===== config.mk =====
export PLATFORM = ihp-sg13g2
export DESIGN_NAME = alu_share_arb
export DESIGN_NICKNAME = d
export VERILOG_FILES = /design/src/rtl/alu_share_arb.sv
export SDC_FILE = /design/constraint.sdc
export NUM_CORES = 1
export LEC_CHECK = 0
export BUFFER_PORTS_ARGS = -buffer_cell sg13g2_buf_2
export CAP_MARGIN = 20
export CORE_ASPECT_RATIO = 0.9
export CORE_MARGIN = 25
export CORE_UTILIZATION = 40
export CTS_CLUSTER_DIAMETER = 120
export DETAILED_ROUTE_END_ITERATION = 6
export PLACE_DENSITY = 0.78
export SKIP_LAST_GASP = 1
export SLEW_MARGIN = 20
export SYNTH_ARGS = -nofsm -noshare
export SYNTH_HDL_FRONTEND = slang
export SYNTH_SLANG_ARGS = --single-unit

===== constraint.sdc =====
create_clock -name clk -period 2.81 [get_ports clk]
set_clock_uncertainty 0.05 [all_clocks]
set_input_delay 0.1405 -clock clk [delete_from_list [all_inputs] [get_ports clk]]
set_output_delay 0.1405 -clock clk [all_outputs]
set_load 0.01 [all_outputs]

===== src/rtl/alu_share_arb.sv =====
// Shares one ALU between two request ports with round-robin arbitration,
// one-entry response buffers and per-port {Z,V,N} flag registers.
module alu_share_arb #(
    parameter logic [2:0] FLAGS_RST  = 3'b000,
    parameter bit         FIRST_PORT = 1'b0
) (
    input  logic        clk,
    input  logic        rst_n,
    input  logic        p0_req_valid,
    output logic        p0_req_ready,
    input  logic [3:0]  p0_opcode,
    input  logic [15:0] p0_a,
    input  logic [15:0] p0_b,
    output logic        p0_resp_valid,
    input  logic        p0_resp_ready,
    output logic [15:0] p0_result,
    output logic        p0_err,
    output logic [2:0]  p0_flags,
    input  logic        p1_req_valid,
    output logic        p1_req_ready,
    input  logic [3:0]  p1_opcode,
    input  logic [15:0] p1_a,
    input  logic [15:0] p1_b,
    output logic        p1_resp_valid,
    input  logic        p1_resp_ready,
    output logic [15:0] p1_result,
    output logic        p1_err,
    output logic [2:0]  p1_flags,
    output logic [3:0]  alu_opcode,
    output logic [15:0] alu_in1,
    output logic [15:0] alu_in2,
    input  logic [15:0] alu_result,
    input  logic [2:0]  alu_flags
);

    logic elig0, elig1;
    logic gnt0, gnt1;
    logic prio;
    logic illegal;
    logic [15:0] cap_result;

    // Only the selected flag bits are sampled, so X on unused bits is harmless.
    function automatic logic [2:0] next_flags(
        input logic [3:0] op,
        input logic [2:0] cur,
        input logic [2:0] af
    );
        logic [2:0] nf;
        nf = cur;
        case (op)
            4'b0000, 4'b0001: nf = af;
            4'b0010, 4'b0100,
            4'b0101, 4'b0110: nf = {af[2], cur[1:0]};
            default:          nf = cur;
        endcase
        return nf;
    endfunction

    assign elig0 = p0_req_valid & (~p0_resp_valid | p0_resp_ready);
    assign elig1 = p1_req_valid & (~p1_resp_valid | p1_resp_ready);

    // prio names the port that wins when both are eligible.
    assign gnt0 = elig0 & (~elig1 | ~prio);
    assign gnt1 = elig1 & (~elig0 | prio);

    assign p0_req_ready = gnt0;
    assign p1_req_ready = gnt1;

    always_comb begin
        alu_opcode = 4'b1111;
        alu_in1    = 16'h0000;
        alu_in2    = 16'h0000;
        unique case (1'b1)
            gnt0: begin
                alu_opcode = p0_opcode;
                alu_in1    = p0_a;
                alu_in2    = p0_b;
            end
            gnt1: begin
                alu_opcode = p1_opcode;
                alu_in1    = p1_a;
                alu_in2    = p1_b;
            end
            default: ;
        endcase
    end

    assign illegal    = (alu_opcode >= 4'b1010);
    assign cap_result = illegal ? 16'hFFFF : alu_result;

    always_ff @(posedge clk or negedge rst_n) begin
        if (!rst_n) begin
            prio <= FIRST_PORT;
        end else if (gnt0) begin
            prio <= 1'b1;
        end else if (gnt1) begin
            prio <= 1'b0;
        end
    end

    always_ff @(posedge clk or negedge rst_n) begin
        if (!rst_n) begin
            p0_resp_valid <= 1'b0;
            p0_result     <= 16'h0000;
            p0_err        <= 1'b0;
            p0_flags      <= FLAGS_RST;
        end else if (gnt0) begin
            p0_resp_valid <= 1'b1;
            p0_result     <= cap_result;
            p0_err        <= illegal;
            p0_flags      <= next_flags(alu_opcode, p0_flags, alu_flags);
        end else if (p0_resp_ready) begin
            p0_resp_valid <= 1'b0;
        end
    end

    always_ff @(posedge clk or negedge rst_n) begin
        if (!rst_n) begin
            p1_resp_valid <= 1'b0;
            p1_result     <= 16'h0000;
            p1_err        <= 1'b0;
            p1_flags      <= FLAGS_RST;
        end else if (gnt1) begin
            p1_resp_valid <= 1'b1;
            p1_result     <= cap_result;
            p1_err        <= illegal;
            p1_flags      <= next_flags(alu_opcode, p1_flags, alu_flags);
        end else if (p1_resp_ready) begin
            p1_resp_valid <= 1'b0;
        end
    end

endmodule


==> reports/qor.txt, run 1 <==
Commonest cells in the netlist = inv_1 (73), a22oi_1 (69), dfrbpq_1 (43)
DRT iter0 DRCs = 114
Net Sw Frac = 25.6%
# nets final = 564
Layout Utilization = 60.7%
Avg Inst Size Synth = 15.1 sq um
Grt ovf = 0
TritonRoute pass-1 iters = 4
Yosys top cell area share = 52.0%
Worst hold path type = input pin to async pin
Final WL = 13700 um
Initial antenna violation count = 0
P_int = 0.00133 W
Hold Fails Final Rpt = 0
Net Count, Synth = 365
WL Metal2 = 5920 um
Synth top area cells = dfrbpq_1 (52%), a22oi_1 (18%), inv_1 (9.8%)
IO buf count = 176
#FFs+latches synth = 43
Hold_buf cts = 0
Row count = 24
Fillers = 534
Well Taps = 0
CTS buffer count = 9
Storage cell area = 2110 sq um
Pre-CTS worst setup slack = 0.881 ns
Largest net degree at the start of global routing = 9
Post-DP HPWL = 12100 um
Tcrit/Tclk final = 66.8%
Metal3 wire len = 7600 um
Initial Util = 42.3%
Slew margin rel. = 90.8%
Ports = 177
Worst path arrival time = 1.92 ns
Top_reg_cell synth = dfrbpq_1
GRT Overall Usage = 7.73%
Area grow syn2layout = 43.4%
Power Dens Cells = 308 nW/um^2
Multi-input gate area in the final layout = 1320 sq um
Die area = 22700 sq um
Reg clk slew, reported paths = 0.04 ns
Run status = finished, final reports clean
Placer congestion estimate = 0.674
Worst Setup Slack, final = 0.934 ns
Setup violators final = 0
CTS root buffer = buf_4
Worst ir drop on vdd = 3.44 mV
Max-cap violations = 0
Crit-path max FO = 8
Metal4 wire len = 157 um
Worst skew pair latency = 0.22 ns
Share of layout cells above drive strength 1 = 40.0%
ANT nets after route = 0
Worst-Margin Slew = 0.232 ns
Placeable Area = 9580 sq um
LEAKAGE = 269 nW
Vias/cell = 5.30
Vias in the first global route = 2503
Most frequent cell after synthesis = inv_1
Yosys top cell by area = dfrbpq_1
Clk sink count = 43
Vias = 2490
Max-fanout violation count = 0
CTS tree = done
Total number of H-tree levels = 3
First-pass GRT wire length = 19000 um
Max Fclk = 533 MHz
Die X = 156 um
Setup TNS = 0 ns
Clock Power Share = 14.3%
Sequential cell area fraction in the yosys report = 52.0%
Yosys cell types = 20
Wire per inst = 29.1 um
Min cycle time layout = 1.88 ns
Sw power = 0.000458 W
YS warnings = 1
DRC errors left = 0
Post-CTS Repair Setup Buffers = 0
Startpoint Class = flop
Max-slew violations = 0
Ant. Diodes = 0
Mapped Area = 4060 sq um
Flop pwr share = 57.2%
CTS Buffer Depth = 2
Kind of critical path = flop to flop
Post_cts resized = 0
Post-Synthesis Cells = 268
Comb power frac = 28.5%
Critical Path End Type = flop
Die height = 146 um
WP data required = 2.86 ns
RSZ-0062 raised after global routing = false
[path summary, 6_finish.rpt]
kind | startpoint | to | slack [ns] | cells past startpoint
worst max register to register | p1_resp_valid$_DFFE_PN0P_ | p0_result[8]$_DFFE_PN0P_ | 0.93 | 10
worst max-delay path | p1_resp_valid$_DFFE_PN0P_ | p0_result[8]$_DFFE_PN0P_ | 0.93 | 10
max in group asynchronous | rst_n | p0_resp_valid$_DFFE_PN0P_ | 2.12 | 3
min in group clk | alu_flags[1] | p1_flags[1]$_DFFE_PN0P_ | 0.07 | 2
worst min register to register | p1_err$_DFFE_PN0P_ | p1_err$_DFFE_PN0P_ | 0.24 | 2
worst min-delay path | rst_n | p0_result[14]$_DFFE_PN0P_ | 0.07 | 1
[per-layer routing]
| layer | GRT usage [%] | up-vias | part of all wire [%] |
|---|---|---|---|
| Metal4 | 0 | 0 | 1.1 |
| Metal2 | 16.1 | 1138 | 43 |
| Metal3 | 14.8 | 34 | 56 |
| Metal5 | 0 | - | 0 |
| Metal1 | - | 1318 | - |
[registers in the layout, indices dropped and copies added, names as in the netlist]
signal,count
p0_result,16
p1_result,16
p0_flags,3
p1_flags,3
p0_err,1
p0_resp_valid,1
p1_err,1
p1_resp_valid,1
prio,1
[through the flow]
step / power [W] / area (sq um) / cells / hold WS (ns)
2_1_floorplan: 0.00127 / 4060 / 268 / 0.188
3_3_place_gp: 0.00153 / 5660 / 456 / 0.229
3_5_place_dp: 0.00155 / 5660 / 456 / 0.230
4_1_cts: 0.00181 / 5820 / 470 / 0.0536
5_1_grt: 0.00189 / 5820 / 470 / 0.0457
6_report: 0.00179 / 5820 / 470 / 0.0658
[area by class of cell]
| type | instances | area share [%] |
|---|---|---|
| timing repair buffer | 208 | 31.4 |
| inverter | 74 | 6.96 |
| clock buffer | 9 | 2.25 |
| clock inverter | 5 | 0.468 |
| sequential | 43 | 36.2 |
| multi-input combinational | 131 | 22.7 |
[critical path, stage by stage (launching register included)]
cell and delay [ns]:
dfrbpq_1 0.19, nand2b_1 0.12, nand2_1 0.07, nand3_1 0.22, inv_1 0.14, a22oi_1 0.15, o21ai_1 0.17, buf_1 0.19
buf_1 0.18, buf_1 0.20, a22oi_1 0.09
[kinds of logic after synthesis]
kind of cell | after synthesis | share of synthesized area, %
compound gates | 75 | 19.8
buf+inv | 94 | 15.5
flops | 43 | 52.0
mux | 6 | 2.69
simple gates | 50 | 9.98
[power groups by stage]
stage	clock network (W)	registers [W]	logic, W
final	0.000256	0.00102	0.000510
after floorplan	0	0.00105	0.000222
after detailed placement	0	0.00103	0.000519
after global routing	0.000290	0.00104	0.000564
after global placement	0	0.00103	0.000503
after CTS	0.000264	0.00103	0.000518
[cell usage in the layout (no fill, tap or decap), types with 3 or more instances in the layout]
master,instances
buf_1,32
a21oi_1,3
buf_4,9
o21ai_1,3
nor2_1,32
a22oi_1,69
buf_2,176
nand2_1,8
dfrbpq_1,43
inv_1,78
mux2_1,6
Power figures use the tool's default switching activity.
==> run 2, diff against run 1 <==
--- a/config.mk
+++ b/config.mk
@@ -5,6 +5,7 @@
 export SDC_FILE = /design/constraint.sdc
 export NUM_CORES = 1
 export LEC_CHECK = 0
+export ABC_AREA = 1
 export BUFFER_PORTS_ARGS = -buffer_cell sg13g2_buf_2
 export CAP_MARGIN = 20
 export CORE_ASPECT_RATIO = 0.9
@@ -12,7 +13,7 @@
 export CORE_UTILIZATION = 40
 export CTS_CLUSTER_DIAMETER = 120
 export DETAILED_ROUTE_END_ITERATION = 6
-export PLACE_DENSITY = 0.78
+export PLACE_DENSITY = 0.79
 export SKIP_LAST_GASP = 1
 export SLEW_MARGIN = 20
 export SYNTH_ARGS = -nofsm -noshare
==> constraint.sdc (replaced) <==
create_clock -name clk -period 1.6 [get_ports clk]
set_clock_uncertainty 0.05 [all_clocks]
set_input_delay 0.08 -clock clk [delete_from_list [all_inputs] [get_ports clk]]
set_output_delay 0.08 -clock clk [all_outputs]
set_load 0.01 [all_outputs]
==> run 2 against run 1 <==
Compared with the run above:
- count of clock-buffer cells in the layout unchanged
- via count grew 11%
- maximum frequency grew 27%
- cell count is 18% higher
- synthesized area rose by 6.3%
- critical path type unchanged
- largest power group unchanged
- highest routed layer unchanged
==> reports/qor.txt, run 2 <==
Kind of critical path = flop to flop
Wire per inst = 25.6 um
WL Metal2 = 7240 um
Critical path, cell by cell = a21oi_1, nand2_2, buf_1, nor2_2, nor2_2, nand2_2, buf_1, nand2_1, nand2_1, nand2_1
Worst path most repeated cell = nand2_1
Tcrit/Tclk final = 92.2%
WP buf/inv = 2
Crit-path slowest cell = dfrbpq_1
Max Fclk = 678 MHz
TritonRoute pass-1 iters = 4
Placeable Area = 10300 sq um
Setup violators final = 0
Max-fanout violation count = 0
Setup TNS = 0 ns
Most frequent cells in the layout = buf_2 (180), nand2_1 (162), inv_1 (67)
Commonest cells in the netlist = nand2_1 (163), inv_1 (63), dfrbpq_1 (43)
Comb power frac = 29.7%
#FFs+latches synth = 43
Total number of H-tree levels = 3
Power Dens Cells = 551 nW/um^2
# nets final = 647
Critical Path End Type = flop
Final Non-Filler Cells = 553
Ports = 177
Largest net degree at the start of global routing = 9
Min cycle time layout = 1.48 ns
Yosys cell types = 13
Crit-path max FO = 8
Worst ir drop on vdd = 9.58 mV
Delay-heaviest family, CP = simple AND/OR/NAND/NOR gates
YS warnings = 1
Vias/cell = 5.01
Post-Synthesis Cells = 344
Share of layout cells above drive strength 1 = 35.4%
Commonest non-fill, non-tap cell in the layout = buf_2
Initial antenna violation count = 0
Sw power = 0.000915 W
Biggest regs = p0_result x16, p1_result x16
Slew margin rel. = 91.3%
IO buf count = 176
Flop pwr share = 56.9%
GRT Overall Usage = 7.85%
Sequential cell area fraction in the yosys report = 48.9%
CTS root buffer = buf_4
Net Count, Synth = 441
Most frequent cell after synthesis = nand2_1
Placer congestion estimate = 0.620
Worst path arrival time = 1.53 ns
Synth top area cells = dfrbpq_1 (49%), nand2_1 (27%), inv_1 (8.0%)
CP max stage delay = 0.20 ns
Initial Util = 41.9%
Post-DP HPWL = 12200 um
Die area = 23700 sq um
Clk sink count = 43
Grt ovf = 0
Max-slew violations = 0
Run status = finished, final reports clean
ANT nets after route = 0
Area grow syn2layout = 44.5%
Net Sw Frac = 26.7%
Startpoint Class = flop
Vias = 2769
RSZ-0062 raised after global routing = true
WP data required = 1.66 ns
Ant. Diodes = 0
CTS tree = done
Metal4 wire len = 185 um
LEAKAGE = 283 nW
Worst hold path type = input pin to flop
Die height = 148 um
Worst-Margin Slew = 0.218 ns
Reg clk slew, reported paths = 0.05 ns
Vias in the first global route = 2766
Yosys top cell by area = dfrbpq_1
Top_reg_cell synth = dfrbpq_1
DRT iter0 DRCs = 144
Die X = 159 um
Mapped Area = 4310 sq um
P_int = 0.00252 W
First-pass GRT wire length = 20300 um
CTS buffer count = 9
Worst skew pair latency = 0.23 ns
CTS Buffer Depth = 2
Well Taps = 0
Avg Inst Size Synth = 12.5 sq um
Row count = 25
Metal3 wire len = 6740 um
Inst Count DP = 533
DRC errors left = 0
Clock Power Share = 13.4%
Hold Slack = 0.0200 ns
Yosys top cell area share = 48.9%
Hold Fails Final Rpt = 0
Final WL = 14200 um
Max-cap violations = 0
==> run 2: worst paths after layout <==
path | startpoint | to | slack (ns) | depth (start not counted)
max reg2reg | p1_resp_valid$_DFFE_PN0P_ | p1_result[9]$_DFFE_PN0P_ | 0.12 | 10
min in group asynchronous | rst_n | p0_result[4]$_DFFE_PN0P_ | 0.05 | 1
max | p1_resp_valid$_DFFE_PN0P_ | p1_result[9]$_DFFE_PN0P_ | 0.12 | 10
min | p0_resp_ready | p0_resp_valid$_DFFE_PN0P_ | 0.02 | 4
max in group asynchronous | rst_n | p0_result[6]$_DFFE_PN0P_ | 1.00 | 3
min reg2reg | p0_result[8]$_DFFE_PN0P_ | p0_result[8]$_DFFE_PN0P_ | 0.24 | 2
==> run 2: area by class of cell <==
class                      instances  area [sq um]
sequential                        43          2110
clock buffer                       9           131
timing repair buffer             210          1890
fill                             620          4070
inverter                          63           345
clock inverter                     5          27.2
multi-input combinational        223          1730
==> run 2: repair_timing <==
item / in CTS / in global routing
resized for setup: 0 / 6
hold endpoints to repair: 5 / 0
hold buffers: 3 / 0
setup buffers: 0 / 3
endpoints found under the setup margin: 0 / 30
==> run 2: logic make-up (layout without fill, tap and decap cells) <==
family / count (synthesis) / in the layout / synth area share (%)
AND/OR/NAND/NOR: 181 / 181 / 31.3
buffers and inverters: 78 / 287 / 10.9
flip-flops: 43 / 43 / 48.9
AO/OA/AOI/OAI: 42 / 42 / 8.84
==> run 2: worst reg2reg max path, stage delays in order, from the launching register on <==
cell	delay [ns]
dfrbpq_1	0.20
a21oi_1	0.18
nand2_2	0.12
buf_1	0.14
nor2_2	0.12
nor2_2	0.06
nand2_2	0.06
buf_1	0.20
nand2_1	0.11
nand2_1	0.05
nand2_1	0.06
==> run 2: through the flow <==
| stage | power, W | setup slack (ns) | cell area [sq um] | utilization (%) |
|---|---|---|---|---|
| 6_report | 0.00343 | 0.125 | 6230 | 60.5 |
| 3_3_place_gp | 0.00296 | 0.229 | 5980 | 58.1 |
| 4_1_cts | 0.00345 | 0.0110 | 6190 | 60.1 |
| 5_1_grt | 0.00362 | -0.000981 | 6230 | 60.5 |
| 3_5_place_dp | 0.00298 | 0.177 | 5980 | 58.1 |
| 2_1_floorplan | 0.00240 | 0.483 | 4310 | - |
==> run 2: per-layer routing <==
layer,global-route usage [%],part of all wire [%]
Metal2,18.7,51
Metal5,0,0
Metal4,0,1.3
Metal3,13.4,48
==> run 2: power by group through the flow <==
stage | sequential [W] | combinational (W) | clock, W
4_1_cts | 0.00195 | 0.00103 | 0.000468
5_1_grt | 0.00198 | 0.00113 | 0.000513
3_5_place_dp | 0.00197 | 0.00101 | 0
6_report | 0.00195 | 0.00102 | 0.000459
3_3_place_gp | 0.00196 | 0.000995 | 0
2_1_floorplan | 0.00202 | 0.000382 | 0
